==> src/rtl/addr_gen_mem_arbiter_pkg.sv <==
`default_nettype none
// ----------------------------------------------------------------------------
// addr_gen_mem_arbiter_pkg : shared widths and response-stage type
// Rev 1.0
// ----------------------------------------------------------------------------
package addr_gen_mem_arbiter_pkg;

  localparam int NUM_CH_MAX = 8;

  function automatic int id_width(input int n);
    return (n > 1) ? $clog2(n) : 1;
  endfunction

  // Stage id is sized for the widest supported channel count so one type fits every build
  localparam int STAGE_ID_W = id_width(NUM_CH_MAX);

  typedef struct packed {
    logic                  valid;
    logic [STAGE_ID_W-1:0] id;
  } resp_stage_t;

endpackage
`default_nettype wire

==> src/rtl/addr_gen_mem_arbiter_if.sv <==
`default_nettype none
// ----------------------------------------------------------------------------
// addr_gen_mem_arbiter_if : channel request/response and memory port bundle
// Rev 1.0
// ----------------------------------------------------------------------------
interface addr_gen_mem_arbiter_if #(
  parameter int NUM_CH = 4,
  parameter int ADDR_W = 10,
  parameter int DATA_W = 32
) ();
  logic [NUM_CH-1:0]        ch_valid;
  logic [NUM_CH*ADDR_W-1:0] ch_addr;
  logic [NUM_CH-1:0]        ch_ready;
  logic [NUM_CH-1:0]        ch_rvalid;
  logic [DATA_W-1:0]        rdata;
  logic                     mem_en;
  logic [ADDR_W-1:0]        mem_addr;
  logic [DATA_W-1:0]        mem_rdata;

  modport master (
    output ch_valid, ch_addr, mem_rdata,
    input  ch_ready, ch_rvalid, rdata, mem_en, mem_addr
  );

  modport slave (
    input  ch_valid, ch_addr, mem_rdata,
    output ch_ready, ch_rvalid, rdata, mem_en, mem_addr
  );
endinterface
`default_nettype wire

==> src/rtl/addr_gen_mem_arbiter_rr_pick.sv <==
`default_nettype none
// ----------------------------------------------------------------------------
// addr_gen_mem_arbiter_rr_pick : first set request scanning upward from a base
// Rev 1.0
// ----------------------------------------------------------------------------
module addr_gen_mem_arbiter_rr_pick #(
  parameter int N     = 4,
  parameter int IDX_W = 2
) (
  input  wire logic [N-1:0]     i_req,
  input  wire logic [IDX_W-1:0] i_base,
  output logic                  o_found,
  output logic [IDX_W-1:0]      o_idx
);

  logic [IDX_W-1:0] w_j;

  // Scan from the far end so the candidate nearest the base is written last
  always_comb begin
    o_found = 1'b0;
    o_idx   = '0;
    w_j     = '0;
    for (int k = N - 1; k >= 0; k--) begin
      w_j = IDX_W'((int'(i_base) + k) % N);
      if (i_req[w_j]) begin
        o_found = 1'b1;
        o_idx   = w_j;
      end
    end
  end

endmodule
`default_nettype wire

==> src/rtl/addr_gen_mem_arbiter.sv <==
`default_nettype none
// ----------------------------------------------------------------------------
// addr_gen_mem_arbiter : round-robin, burst-locked sharing of one read port
// Rev 1.0
// ----------------------------------------------------------------------------
module addr_gen_mem_arbiter
  import addr_gen_mem_arbiter_pkg::*;
#(
  parameter int NUM_CH    = 4,
  parameter int ADDR_W    = 10,
  parameter int DATA_W    = 32,
  parameter int MEM_LAT   = 1,
  parameter int MAX_BURST = 4
) (
  input  wire logic             clk,
  input  wire logic             rst,
  addr_gen_mem_arbiter_if.slave bus
);

  localparam int ID_W = id_width(NUM_CH);
  localparam int BC_W = $clog2(MAX_BURST + 1);

  logic [ID_W-1:0]   r_ptr, r_owner;
  logic              r_locked;
  logic [BC_W-1:0]   r_burst_cnt;
  logic [ID_W-1:0]   w_ptr_nxt, w_owner_nxt;
  logic              w_locked_nxt;
  logic [BC_W-1:0]   w_burst_cnt_nxt;

  logic              w_hold, w_found, w_grant_vld;
  logic [ID_W-1:0]   w_scan_idx, w_grant_id;
  logic [ADDR_W-1:0] w_ch_addr [NUM_CH];

  resp_stage_t       r_pipe [MEM_LAT];
  logic [NUM_CH-1:0] r_rvalid;
  logic [DATA_W-1:0] r_rdata;

  for (genvar i = 0; i < NUM_CH; i++) begin : g_addr
    assign w_ch_addr[i] = bus.ch_addr[i*ADDR_W +: ADDR_W];
  end

  addr_gen_mem_arbiter_rr_pick #(
    .N     (NUM_CH),
    .IDX_W (ID_W)
  ) u_pick (
    .i_req   (bus.ch_valid),
    .i_base  (r_ptr),
    .o_found (w_found),
    .o_idx   (w_scan_idx)
  );

  assign w_hold      = r_locked & bus.ch_valid[r_owner];
  assign w_grant_vld = ~rst & (w_hold | w_found);
  assign w_grant_id  = w_hold ? r_owner : w_scan_idx;

  always_ff @(posedge clk or posedge rst) begin
    if (rst) begin
      r_ptr       <= '0;
      r_owner     <= '0;
      r_locked    <= 1'b0;
      r_burst_cnt <= '0;
    end else begin
      r_ptr       <= w_ptr_nxt;
      r_owner     <= w_owner_nxt;
      r_locked    <= w_locked_nxt;
      r_burst_cnt <= w_burst_cnt_nxt;
    end
  end

  always_comb begin
    w_ptr_nxt       = r_ptr;
    w_owner_nxt     = r_owner;
    w_locked_nxt    = r_locked;
    w_burst_cnt_nxt = r_burst_cnt;
    // An owner that stops requesting gives up the lock in the same cycle
    if (r_locked && !bus.ch_valid[r_owner]) begin
      w_locked_nxt    = 1'b0;
      w_burst_cnt_nxt = '0;
    end
    if (w_grant_vld) begin
      w_ptr_nxt = (w_grant_id == ID_W'(NUM_CH - 1)) ? '0 : w_grant_id + 1'b1;
      if (w_hold) begin
        if ((r_burst_cnt + BC_W'(1)) == BC_W'(MAX_BURST)) begin
          w_locked_nxt    = 1'b0;
          w_burst_cnt_nxt = '0;
        end else begin
          w_burst_cnt_nxt = r_burst_cnt + BC_W'(1);
        end
      end else begin
        w_owner_nxt     = w_grant_id;
        w_burst_cnt_nxt = BC_W'(1);
        w_locked_nxt    = (MAX_BURST > 1);
      end
    end
  end

  always_comb begin
    bus.ch_ready = '0;
    bus.mem_en   = 1'b0;
    bus.mem_addr = '0;
    if (w_grant_vld) begin
      bus.ch_ready = NUM_CH'(1) << w_grant_id;
      bus.mem_en   = 1'b1;
      bus.mem_addr = w_ch_addr[w_grant_id];
    end
  end

  always_ff @(posedge clk or posedge rst) begin
    if (rst) begin
      for (int s = 0; s < MEM_LAT; s++) r_pipe[s] <= '0;
      r_rvalid <= '0;
      r_rdata  <= '0;
    end else begin
      r_pipe[0].valid <= w_grant_vld;
      r_pipe[0].id    <= STAGE_ID_W'(w_grant_id);
      for (int s = 1; s < MEM_LAT; s++) r_pipe[s] <= r_pipe[s-1];
      r_rvalid <= '0;
      if (r_pipe[MEM_LAT-1].valid) begin
        r_rvalid <= NUM_CH'(1) << r_pipe[MEM_LAT-1].id;
        r_rdata  <= bus.mem_rdata;
      end
    end
  end

  assign bus.ch_rvalid = r_rvalid;
  assign bus.rdata     = r_rdata;

endmodule
`default_nettype wire

==> src/flat_wrapper.sv <==
// flat-port wrapper written by rule: the top's interface ports become plain ports
module addr_gen_mem_arbiter_flat import addr_gen_mem_arbiter_pkg::*;
#(
  parameter int NUM_CH    = 4,
  parameter int ADDR_W    = 10,
  parameter int DATA_W    = 32,
  parameter int MEM_LAT   = 1,
  parameter int MAX_BURST = 4
)
  (clk, rst, bus_ch_valid, bus_ch_addr, bus_mem_rdata, bus_ch_ready, bus_ch_rvalid, bus_rdata, bus_mem_en, bus_mem_addr);
  addr_gen_mem_arbiter_if #(.NUM_CH(NUM_CH), .ADDR_W(ADDR_W), .DATA_W(DATA_W)) bus_i ();
  input  wire logic clk;
  input  wire logic rst;
  input wire logic [$bits(bus_i.ch_valid)-1:0] bus_ch_valid;
  input wire logic [$bits(bus_i.ch_addr)-1:0] bus_ch_addr;
  input wire logic [$bits(bus_i.mem_rdata)-1:0] bus_mem_rdata;
  output wire logic [$bits(bus_i.ch_ready)-1:0] bus_ch_ready;
  output wire logic [$bits(bus_i.ch_rvalid)-1:0] bus_ch_rvalid;
  output wire logic [$bits(bus_i.rdata)-1:0] bus_rdata;
  output wire logic [$bits(bus_i.mem_en)-1:0] bus_mem_en;
  output wire logic [$bits(bus_i.mem_addr)-1:0] bus_mem_addr;
  assign bus_i.ch_valid = bus_ch_valid;
  assign bus_i.ch_addr = bus_ch_addr;
  assign bus_i.mem_rdata = bus_mem_rdata;
  assign bus_ch_ready = bus_i.ch_ready;
  assign bus_ch_rvalid = bus_i.ch_rvalid;
  assign bus_rdata = bus_i.rdata;
  assign bus_mem_en = bus_i.mem_en;
  assign bus_mem_addr = bus_i.mem_addr;
  addr_gen_mem_arbiter #(.NUM_CH(NUM_CH), .ADDR_W(ADDR_W), .DATA_W(DATA_W), .MEM_LAT(MEM_LAT), .MAX_BURST(MAX_BURST)) u_core (.clk(clk), .rst(rst), .bus(bus_i));
endmodule
==> config.mk <==
export PLATFORM = ihp-sg13g2
export DESIGN_NAME = addr_gen_mem_arbiter_flat
export DESIGN_NICKNAME = d
export VERILOG_FILES = /design/src/rtl/addr_gen_mem_arbiter_pkg.sv /design/src/rtl/addr_gen_mem_arbiter_if.sv /design/src/rtl/addr_gen_mem_arbiter_rr_pick.sv /design/src/rtl/addr_gen_mem_arbiter.sv /design/src/flat_wrapper.sv
export SDC_FILE = /design/constraint.sdc
export NUM_CORES = 1
export LEC_CHECK = 0
export ABC_AREA = 1
export BUFFER_PORTS_ARGS = -buffer_cell sg13g2_buf_4
export CAP_MARGIN = 20
export CELL_PAD_IN_SITES_DETAIL_PLACEMENT = 1
export CELL_PAD_IN_SITES_GLOBAL_PLACEMENT = 1
export CORE_MARGIN = 25
export CORE_UTILIZATION = 37
export CTS_BUF_LIST = sg13g2_buf_8
export CTS_CLUSTER_SIZE = 6
export DETAILED_ROUTE_END_ITERATION = 8
export PLACE_DENSITY_LB_ADDON = 0.3
export SYNTH_ARGS = -nofsm -noshare
export SYNTH_HDL_FRONTEND = slang
export SYNTH_SLANG_ARGS = --single-unit
==> constraint.sdc <==
create_clock -name clk -period 1.5 [get_ports clk]
set_input_delay 0.15 -clock clk [delete_from_list [all_inputs] [get_ports clk]]
set_output_delay 0.15 -clock clk [all_outputs]
set_load 0.005 [all_outputs]
==> flow_summary_export.csv, run 1 <==
group,metric,value,unit
floorplan,dieWidth,161,um
pwr,p_sw_share,34.0,%
timing,relSlewSlack,90.4,%
setup_path,crit_start,"u_core.r_ptr[0]",
grt,gr-usage-metal3,12.6,%
pwr,internal_power,0.00490,W
floorplan,taps,0,
placed_design,hpwl,11100,um
timing,rsz0062_at_grt,"yes",
grt,busiest_layer,"Metal2",
final_layout,final_core_util,61.8,%
grt,antenna_found_initial,0,
grt,grt_pass1_vias,2784,
final_layout,antenna_cells,0,
hold_path,hold_depth,2,
setup_path,r2r_end,"u_core.r_ptr[1]",
synthesis,synth_top_area_cell,"dfrbpq_1",
synthesis,ys_seq_area_share,50.3,%
final_layout,layout_common_cells,"127 x buf_4, 45 x dfrbpq_1, 40 x nand2_2, 40 x buf_1, 36 x nand3_1",
grt,grt_usage,7.06,%
pwr,p_comb_share,59.9,%
timing,max_freq,0.556,GHz
clocking,clkTransAtPathRegs,30,ps
setup_path,crit_path_start_kind,"flip-flop",
setup_path,worst_setup_path_end_kind,"output pin",
drt,vias_per_cell,5.46,
setup_path,reg2reg_depth,16,
drt,ant_nets,0,
floorplan,fp-row-count,29,
grt,metal2_usage,16.0,%
pwr,switchingPower,0.00253,W
timing,post-route-period-util,120,%
floorplan,die_h,161,um
grt,grt.overflow.total,0,
floorplan,start_util,37.8,%
setup_path,arrival,1650,ps
timing,fin_crit,1800,ps
flow_run,maxCapViolations,0,
outcome,violations,"setup timing",
clocking,ctsHoldBuffers,0,
hold_path,worstHoldStart,"bus_mem_rdata[23]",
floorplan,ios,129,
synthesis,syn_area,4580,sq um
final_layout,layout.nets,546,
pwr,clkPwrFrac,10.0,%
drt,drt_wl_total,14500,um
setup_path,crit_path_max_fanout,6,
setup_path,crit_required,1350,ps
pwr,p_per_area,992,nW/um^2
timing,slew_viol_final,0,
hold_path,hold_class,"in -> reg",
drt,wl_per_cell,31.0,um
synthesis,avgSynthCellArea,16.6,sq um
pwr,vdd_drop_max,16000,uV
timing,setup_slack,-300,ps
setup_path,r2r-start,"u_core.r_ptr[0]",
hold_path,min_to,"u_core.bus.rdata[23]",
placed_design,io_buffer_count,128,
timing,setup_viol,15,
drt,drt_iter0_markers,140,
synthesis,ys_seq_elements,47,
timing,worstMarginPinSlew,240,ps
pwr,leakage,313,nW
synthesis,yosysWarnings,1,
final_layout,final_common_cell,"buf_4",
final_layout,stdcell_area,7480,sq um
clocking,numCtsBuffers,9,
grt,grt_pass1_wl,20300,um
final_layout,area_growth,63.5,%
clocking,cts_max_level,3,
setup_path,crit_type,"reg -> out",
synthesis,synth_fp_nets,353,
drt,route.detailed.drc,0,
clocking,cts_tree,"built",
synthesis,synth_cells,275,
placed_design,place_congestion,0.578,
timing,drv_fanout,0,
floorplan,die_area,26000,sq um
timing,final_hold_viol_count,0,
drt,drt_pre_antenna_iters,4,
placed_design,placed_area,6580,sq um
timing,skew,4.98,ps
outcome,outcome,"complete, but fails checks",
setup_path,rrSetupSlack,-80,ps
drt,num_vias,2548,
pwr,pwr-share-seq,30.1,%
clocking,cts.root.buffer_cell,"buf_8",
synthesis,yosys.area.top_type_share,50.3,%
synthesis,synthTopCellsByArea,"dfrbpq_1 50%, mux2_1 13%, nand2_1 9.2%",
clocking,clock_latency,170,ps
floorplan,core,12100,sq um
clocking,cts.sinks,47,
grt,grt_max_degree,9,
clocking,cts_buffer_depth,2,
synthesis,ys_types,28,
grt,gr-usage-metal4,0,%
final_layout,layout-drive-gt1-share,51.2,%
-- what timing repair did --
action | 4_1_cts | 5_1_grt
setup buffers | 19 | 13
gates resized for setup | 55 | 42
endpoints found under the setup margin | 14 | 21
pin swaps | 21 | 26
-- cells in the mapped netlist --
library cell,n
nand3_1,36
buf_16,1
nor3_1,7
nand2b_1,1
nand2_2,6
a21oi_1,6
nand2_1,58
nor2b_2,1
xnor2_1,1
buf_4,1
buf_1,5
and2_1,1
inv_8,1
mux2_1,32
nor2_2,3
o21ai_1,4
nor4_1,1
inv_2,2
dfrbpq_1,47
a22oi_1,2
inv_1,15
nand2b_2,1
buf_8,2
nor2_1,25
nor2b_1,10
xor2_1,1
buf_2,3
a21oi_2,2
-- worst max-delay path by stage --
stage | to | slack (ps)
after floorplan | bus_mem_addr[0] | 210
after global placement | bus_mem_addr[1] | -5
after detailed placement | bus_mem_addr[9] | -80
after CTS | bus_mem_addr[9] | -220
after global routing | bus_mem_addr[1] | -450
final | bus_mem_addr[1] | -300
-- flip-flops by register name (all words and copies together) (netlist names) --
register / count
u_core.bus.rdata: 32
u_core.bus.ch_rvalid: 4
u_core.r_burst_cnt: 3
u_core.r_pipe: 3
u_core.r_owner: 2
u_core.r_ptr: 2
u_core.r_locked: 1
-- cells by family after synthesis --
logic type | after synthesis | synth area share, %
xor gates and xnor gates | 2 | 0.634
muxes | 32 | 12.7
buffers and inverters | 30 | 6.23
AOI/OAI and AO/OA | 14 | 3.09
DFF | 47 | 50.3
and+or+nand+nor | 150 | 27.0
-- power by group through the flow --
stage / sequential, W / combinational, W / clock, W
floorplan: 0.00220 / 0.00178 / 0
global placement: 0.00222 / 0.00290 / 0
detailed placement: 0.00223 / 0.00297 / 0
CTS: 0.00223 / 0.00367 / 0.000752
global route: 0.00226 / 0.00484 / 0.000791
finish: 0.00224 / 0.00445 / 0.000741
-- stage by stage --
stage               worst slack, ps  hold WS [ps]  total power [W]  std cells  TNS (ps)
global placement              -4.52           255          0.00512        430     -4.52
global route                   -445           159          0.00789        467     -5550
finish                         -300           172          0.00742        467     -3440
floorplan                       207           248          0.00398        275         0
detailed placement            -77.6           262          0.00520        430      -603
CTS                            -219           162          0.00665        459     -2430
-- critical path, stage by stage (launching register included) --
cell and delay (ps):
dfrbpq_2 200, buf_8 80, xor2_1 150, nor2_2 80
nor2_2 70, nand2_2 70, nand2_2 50, nand2b_2 70
a21oi_2 100, buf_8 100, buf_2 90, nand3_1 120
nand2_2 60, nor2_2 40, nor2b_1 80, buf_4 110
-- metal layers --
metal   wire length, um  up-vias
Metal5                0        -
Metal4              156        0
Metal2             7240     1180
Metal1                -     1332
Metal3             7060       36
-- cell type report --
type / count / area [sq um]
multi-input combinational: 198 / 2200
sequential: 47 / 2310
clock buffer: 9 / 212
clock inverter: 1 / 5.44
timing repair buffer: 194 / 2640
fill: 776 / 4620
inverter: 18 / 120
(Power assumes the default switching activity.)
==> run 2, diff against run 1 <==
--- a/config.mk
+++ b/config.mk
@@ -16,6 +16,8 @@
 export CTS_CLUSTER_SIZE = 6
 export DETAILED_ROUTE_END_ITERATION = 8
 export PLACE_DENSITY_LB_ADDON = 0.3
+export REMOVE_ABC_BUFFERS = 1
+export SETUP_SLACK_MARGIN = 0.3
 export SYNTH_ARGS = -nofsm -noshare
 export SYNTH_HDL_FRONTEND = slang
 export SYNTH_SLANG_ARGS = --single-unit
==> run 2 against run 1 <==
Critical endpoint is now bus_mem_addr[7]. Die area stayed put. Cell count is 0.64% lower. Wire length is 2.4% lower. Non-clock buffer count is 3 lower. Sequential power hardly changed. The flow still finishes with violations (setup timing).
==> flow_summary_export.csv, run 2 (synthesis gave the netlist of run 1 again) <==
group,metric,value,unit
grt,grt_pass1_vias,2714,
floorplan,start_util,37.8,%
timing,worstMarginPinSlew,257,ps
final_layout,layout.nets,543,
pwr,leakage,313,nW
outcome,violations,"setup timing",
setup_path,crit_start,"u_core.r_ptr[0]",
drt,wl_per_cell,30.4,um
drt,num_vias,2524,
clocking,clkTransAtPathRegs,30,ps
pwr,clkPwrFrac,10.3,%
drt,metal2Wirelength,6970,um
setup_path,crit_type,"reg -> out",
drt,metal3_length,7030,um
final_layout,layout-drive-gt1-share,52.2,%
setup_path,crit_required,1350,ps
flow_run,maxCapViolations,0,
grt,grt_max_degree,9,
timing,rsz0062_at_grt,"yes",
final_layout,stdcell_area,7460,sq um
setup_path,crit_path_cell_trace,"buf_8 > inv_8 > nor2_2 > buf_2 > nor3_2 > nor2_1 > nand2_1 > nand2_2 > nand2b_2 > a21oi_2 > buf_8 > buf_1 > nand3_1 > nand2_2 > nor2_2 > nor2b_1 > buf_4",
timing,slew_viol_final,0,
timing,relSlewSlack,89.7,%
final_layout,final_core_util,61.6,%
final_layout,antenna_cells,0,
pwr,pwr-share-seq,30.9,%
setup_path,crit_path_start_kind,"flip-flop",
timing,max_freq,0.559,GHz
grt,antenna_found_initial,0,
timing,drv_fanout,0,
grt,grt_usage,7.10,%
hold_path,hold_class,"in -> reg",
floorplan,core,12100,sq um
final_layout,fill_cells,789,
drt,drt_iter0_markers,98,
clocking,numCtsBuffers,9,
placed_design,placed_cells,430,
setup_path,crit_path_max_fanout,8,
drt,highest_layer,"Metal4",
final_layout,largest_reg_flops,32,
drt,vias_per_cell,5.44,
clocking,ctsHoldBuffers,0,
outcome,outcome,"complete, but fails checks",
drt,drt_pre_antenna_iters,4,
setup_path,arrival,1640,ps
pwr,p_sw_share,33.7,%
clocking,clock_latency,170,ps
drt,ant_nets,0,
grt,grt_pass1_wl,20300,um
timing,skew,2.41,ps
pwr,switchingPower,0.00243,W
setup_path,r2r-start,"u_core.r_ptr[0]",
clocking,cts.root.buffer_cell,"buf_8",
setup_path,crit_slowest_cell,"dfrbpq_2",
floorplan,die_area,26000,sq um
floorplan,fp-row-count,29,
pwr,vdd_drop_max,13700,uV
timing,tns,-3270,ps
timing,fin_crit,1790,ps
drt,route.detailed.drc,0,
floorplan,ios,129,
setup_path,max_stage_delay,190,ps
clocking,cts.sinks,47,
clocking,cts_tree,"built",
timing,final_hold_viol_count,0,
setup_path,worst_setup_path_end_kind,"output pin",
final_layout,stdcell_count,464,
pwr,p_per_area,964,nW/um^2
floorplan,taps,0,
clocking,cts_buffer_depth,2,
final_layout,area_growth,62.9,%
placed_design,placed_area,6660,sq um
clocking,cts_max_level,3,
grt,grt.overflow.total,0,
final_layout,final_common_cell,"buf_4",
placed_design,hpwl,11200,um
timing,setup_viol,15,
final_layout,layout_common_cells,"125 x buf_4, 46 x dfrbpq_1, 39 x nand2_2, 36 x nand3_1, 34 x buf_1",
drt,drt_wl_total,14100,um
floorplan,dieWidth,161,um
timing,setup_slack,-288,ps
floorplan,die_h,161,um
pwr,p_total,0.00719,W
timing,post-route-period-util,119,%
hold_path,worstHoldStart,"bus_mem_rdata[18]",
placed_design,place_congestion,0.594,
pwr,p_comb_share,58.8,%
drt,wl_metal4,124,um
pwr,internal_power,0.00476,W
placed_design,io_buffer_count,128,
## run 2: changes by cell type in the layout (fill, tap and decap cells not counted), sizes merged
| cell | delta |
|---|---|
| buf | -3 |
## run 2: cell type report
type                            instances  area, sq um  share of cell area (%)
Timing Repair Buffer                  191         2610                    34.9
Sequential cell                        47         2300                    30.9
Clock buffer                            9          212                    2.85
Clock inverter                          1         5.44                  0.0730
Inverter                               18          125                    1.68
Multi-Input combinational cell        198         2200                    29.5
## run 2: metrics by stage
step           setup WS (ps)  hold WS (ps)
2_1_floorplan          -43.5           248
3_3_place_gp           -8.29           254
3_5_place_dp           -66.3           261
4_1_cts                 -217           161
5_1_grt                 -447           149
6_report                -288           168
## run 2: final timing paths
kind	end	slack [ps]	depth (start not counted)
min reg2reg	u_core.bus.ch_rvalid[0]	270	1
max in group asynchronous	u_core.bus.rdata[28]	810	3
min in group asynchronous	u_core.r_ptr[0]	400	2
max	bus_mem_addr[7]	-290	17
max reg2reg	u_core.r_ptr[1]	-50	15
min	u_core.bus.rdata[18]	170	2
## run 2: layer usage
layer / vias to the layer above / track usage, %
Metal4: 0 / 0
Metal3: 31 / 12.4
Metal2: 1171 / 16.4
Metal1: 1322 / -
Metal5: - / 0
## run 2: critical path: cells and delay by family, from the launching register on
family                 cells  cell delay, ps
AO/OA/AOI/OAI              1              90
buffers and inverters      6             530
flip-flops                 1             190
AND/OR/NAND/NOR           10             640
## run 2: what timing repair did
| action | 4_1_cts | 5_1_grt |
|---|---|---|
| setup endpoints to repair | 22 | 25 |
| resized for setup | 40 | 45 |
| cloned | 0 | 0 |
| setup buffers | 12 | 12 |
| pin swaps | 20 | 12 |
## run 2: power groups by stage
stage          sequential (W)  combinational, W  clock, W
2_1_floorplan         0.00224           0.00145         0
3_3_place_gp          0.00221           0.00310         0
3_5_place_dp          0.00223           0.00316         0
4_1_cts               0.00222           0.00346  0.000757
5_1_grt               0.00225           0.00459  0.000811
6_report              0.00222           0.00423  0.000744
==> run 3, diff against run 2 <==
--- a/config.mk
+++ b/config.mk
@@ -16,7 +16,6 @@
 export CTS_CLUSTER_SIZE = 6
 export DETAILED_ROUTE_END_ITERATION = 8
 export PLACE_DENSITY_LB_ADDON = 0.3
-export REMOVE_ABC_BUFFERS = 1
 export SETUP_SLACK_MARGIN = 0.3
 export SYNTH_ARGS = -nofsm -noshare
 export SYNTH_HDL_FRONTEND = slang
==> run 3 against run 2 <==
The flow still finishes with violations (setup timing). Maximum frequency is 3.1% lower. Clock skew is 0.82 ps higher. First-iteration DRC count is 47% higher. Critical path depth is 4 higher. Cell count is 5.2% higher. Combinational power is 9.5% higher. Clock power is 6.2% higher. Total power is 6.7% higher. Global-route usage is 0.78 points higher. Sequential power hardly changed. Largest cell class unchanged. Largest power group unchanged.
==> flow_summary_export.csv, run 3 (synthesis gave the netlist of run 1 again) <==
group,metric,value,unit
grt,busiest_layer,"Metal2",
timing,max_freq,0.542,GHz
final_layout,layout_common_cells,"128 x buf_4, 50 x buf_1, 44 x dfrbpq_1, 38 x nand2_2, 36 x nand3_1",
pwr,p_per_area,999,nW/um^2
setup_path,cpMostUsedCell,"buf_1",
pwr,leakage,297,nW
setup_path,crit_path_cell_trace,"inv_4 > nand2_1 > a22oi_1 > buf_1 > buf_1 > buf_1 > buf_1 > buf_1 > buf_1 > buf_2 > buf_2 > buf_1 > buf_1 > buf_2 > buf_8 > buf_8 > buf_8 > nand2b_2 > buf_1 > nand3_1 > nand2_1",
setup_path,crit_type,"reg -> reg",
timing,worstMarginPinSlew,247,ps
final_layout,largest_reg_flops,32,
floorplan,ios,129,
floorplan,die_area,26000,sq um
timing,setup_viol,18,
drt,wl_per_cell,32.3,um
timing,rsz0062_at_grt,"yes",
floorplan,start_util,37.8,%
clocking,cts_tree,"built",
outcome,outcome,"complete, but fails checks",
placed_design,place_congestion,0.598,
setup_path,max_stage_delay,210,ps
setup_path,crit_slowest_cell,"dfrbpq_2",
timing,tns,-4940,ps
final_layout,area_growth,67.8,%
floorplan,core,12100,sq um
setup_path,path_delay_family,"buffers and inverters",
final_layout,multi_input_area,2200,sq um
drt,num_vias,2695,
drt,drt_iter0_markers,144,
drt,vias_per_cell,5.52,
grt,antenna_found_initial,0,
floorplan,die_h,161,um
clocking,cts.root.buffer_cell,"buf_8",
floorplan,dieWidth,161,um
floorplan,fp-row-count,29,
final_layout,fill_cells,788,
final_layout,final_common_cell,"buf_4",
placed_design,hpwl,11400,um
setup_path,worst-path-buf-inv,16,
timing,drv_fanout,0,
final_layout,layout.nets,561,
timing,fin_crit,1850,ps
hold_path,hold_class,"in -> reg",
grt,gr-usage-metal3,12.6,%
outcome,violations,"setup timing",
final_layout,final_core_util,63.4,%
timing,post-route-period-util,123,%
final_layout,regArea,2310,sq um
placed_design,pre_cts_ws,-104,ps
setup_path,worst_setup_path_end_kind,"flip-flop",
clocking,cts.sinks,47,
placed_design,io_buffer_count,128,
timing,relSlewSlack,90.1,%
final_layout,layout-drive-gt1-share,50.0,%
setup_path,crit_required,1550,ps
clocking,numCtsBuffers,9,
grt,gr-usage-metal4,0,%
flow_run,maxCapViolations,0,
drt,drt_pre_antenna_iters,4,
clocking,clkTransAtPathRegs,30,ps
grt,grt_max_degree,9,
setup_path,arrival,1900,ps
clocking,cts_buffer_depth,2,
drt,route.detailed.drc,0,
timing,setup_slack,-345,ps
pwr,vdd_drop_max,21200,uV
grt,grt_usage,7.88,%
timing,final_hold_viol_count,0,
timing,skew,3.22,ps
final_layout,antenna_cells,0,
grt,metal2_usage,19.7,%
clocking,cts_max_level,3,
grt,grt_pass1_wl,22500,um
grt,grt.overflow.total,0,
drt,drt_wl_total,15700,um
clocking,clock_latency,170,ps
timing,slew_viol_final,0,
setup_path,crit_path_max_fanout,4,
floorplan,taps,0,
grt,grt_pass1_vias,2876,
drt,ant_nets,0,
setup_path,crit_path_start_kind,"flip-flop",
run 3: changes by cell type in the layout (fill, tap and decap cells not counted), moves of 2 or more:
cell,delta
inv_1,+7
nor2_1,+4
inv_4,+2
nor2_2,-4
buf_1,+16
dfrbpq_1,-2
buf_2,-3
a21oi_1,-2
dfrbpq_2,+2
inv_2,-3
buf_4,+3
a21oi_2,+2
buf_8,+2
run 3: area by class of cell:
type / count / area share [%]
Clock buffer: 9 / 2.76
Inverter: 18 / 1.70
Sequential cell: 47 / 30.1
Clock inverter: 7 / 0.496
Multi-Input combinational cell: 198 / 28.7
Timing Repair Buffer: 209 / 36.3
run 3: final timing paths:
kind | startpoint | end | slack (ps) | cells after the start
min reg2reg | u_core.r_pipe[0] | u_core.bus.ch_rvalid[0] | 270 | 1
min | bus_mem_rdata[3] | u_core.bus.rdata[3] | 170 | 2
min in group asynchronous | rst | u_core.r_ptr[0] | 370 | 2
max in group asynchronous | rst | u_core.bus.rdata[5] | 720 | 4
max reg2reg | u_core.r_owner[0] | u_core.r_burst_cnt[0] | -350 | 21
max | u_core.r_owner[0] | u_core.r_burst_cnt[0] | -350 | 21
run 3: repair_timing:
action	CTS	global route
setup endpoints to repair	22	26
hold buffers	0	0
hold endpoints to repair	0	0
setup buffers	37	10
gates resized for setup	43	47
pin swaps	16	25
run 3: routing by layer:
metal / wire [um] / share of wire (%)
Metal2: 8560 / 54
Metal4: 177 / 1.1
Metal5: 0 / 0
Metal3: 7010 / 45
run 3: where the power goes:
group	switching, W	total, W	internal [W]
sequential	0.000153	0.00225	0.00209
clock	0.000335	0.000790	0.000456
combinational	0.00214	0.00463	0.00249
total	0.00263	0.00767	0.00504
run 3: per-stage QoR:
stage               power [W]  area, sq um  hold WS [ps]  instances
floorplan             0.00398         4590           248        275
global placement      0.00529         6630           256        425
detailed placement    0.00537         6630           262        425
CTS                   0.00674         7330           159        478
global route          0.00812         7680           147        488
finish                0.00767         7680           169        488
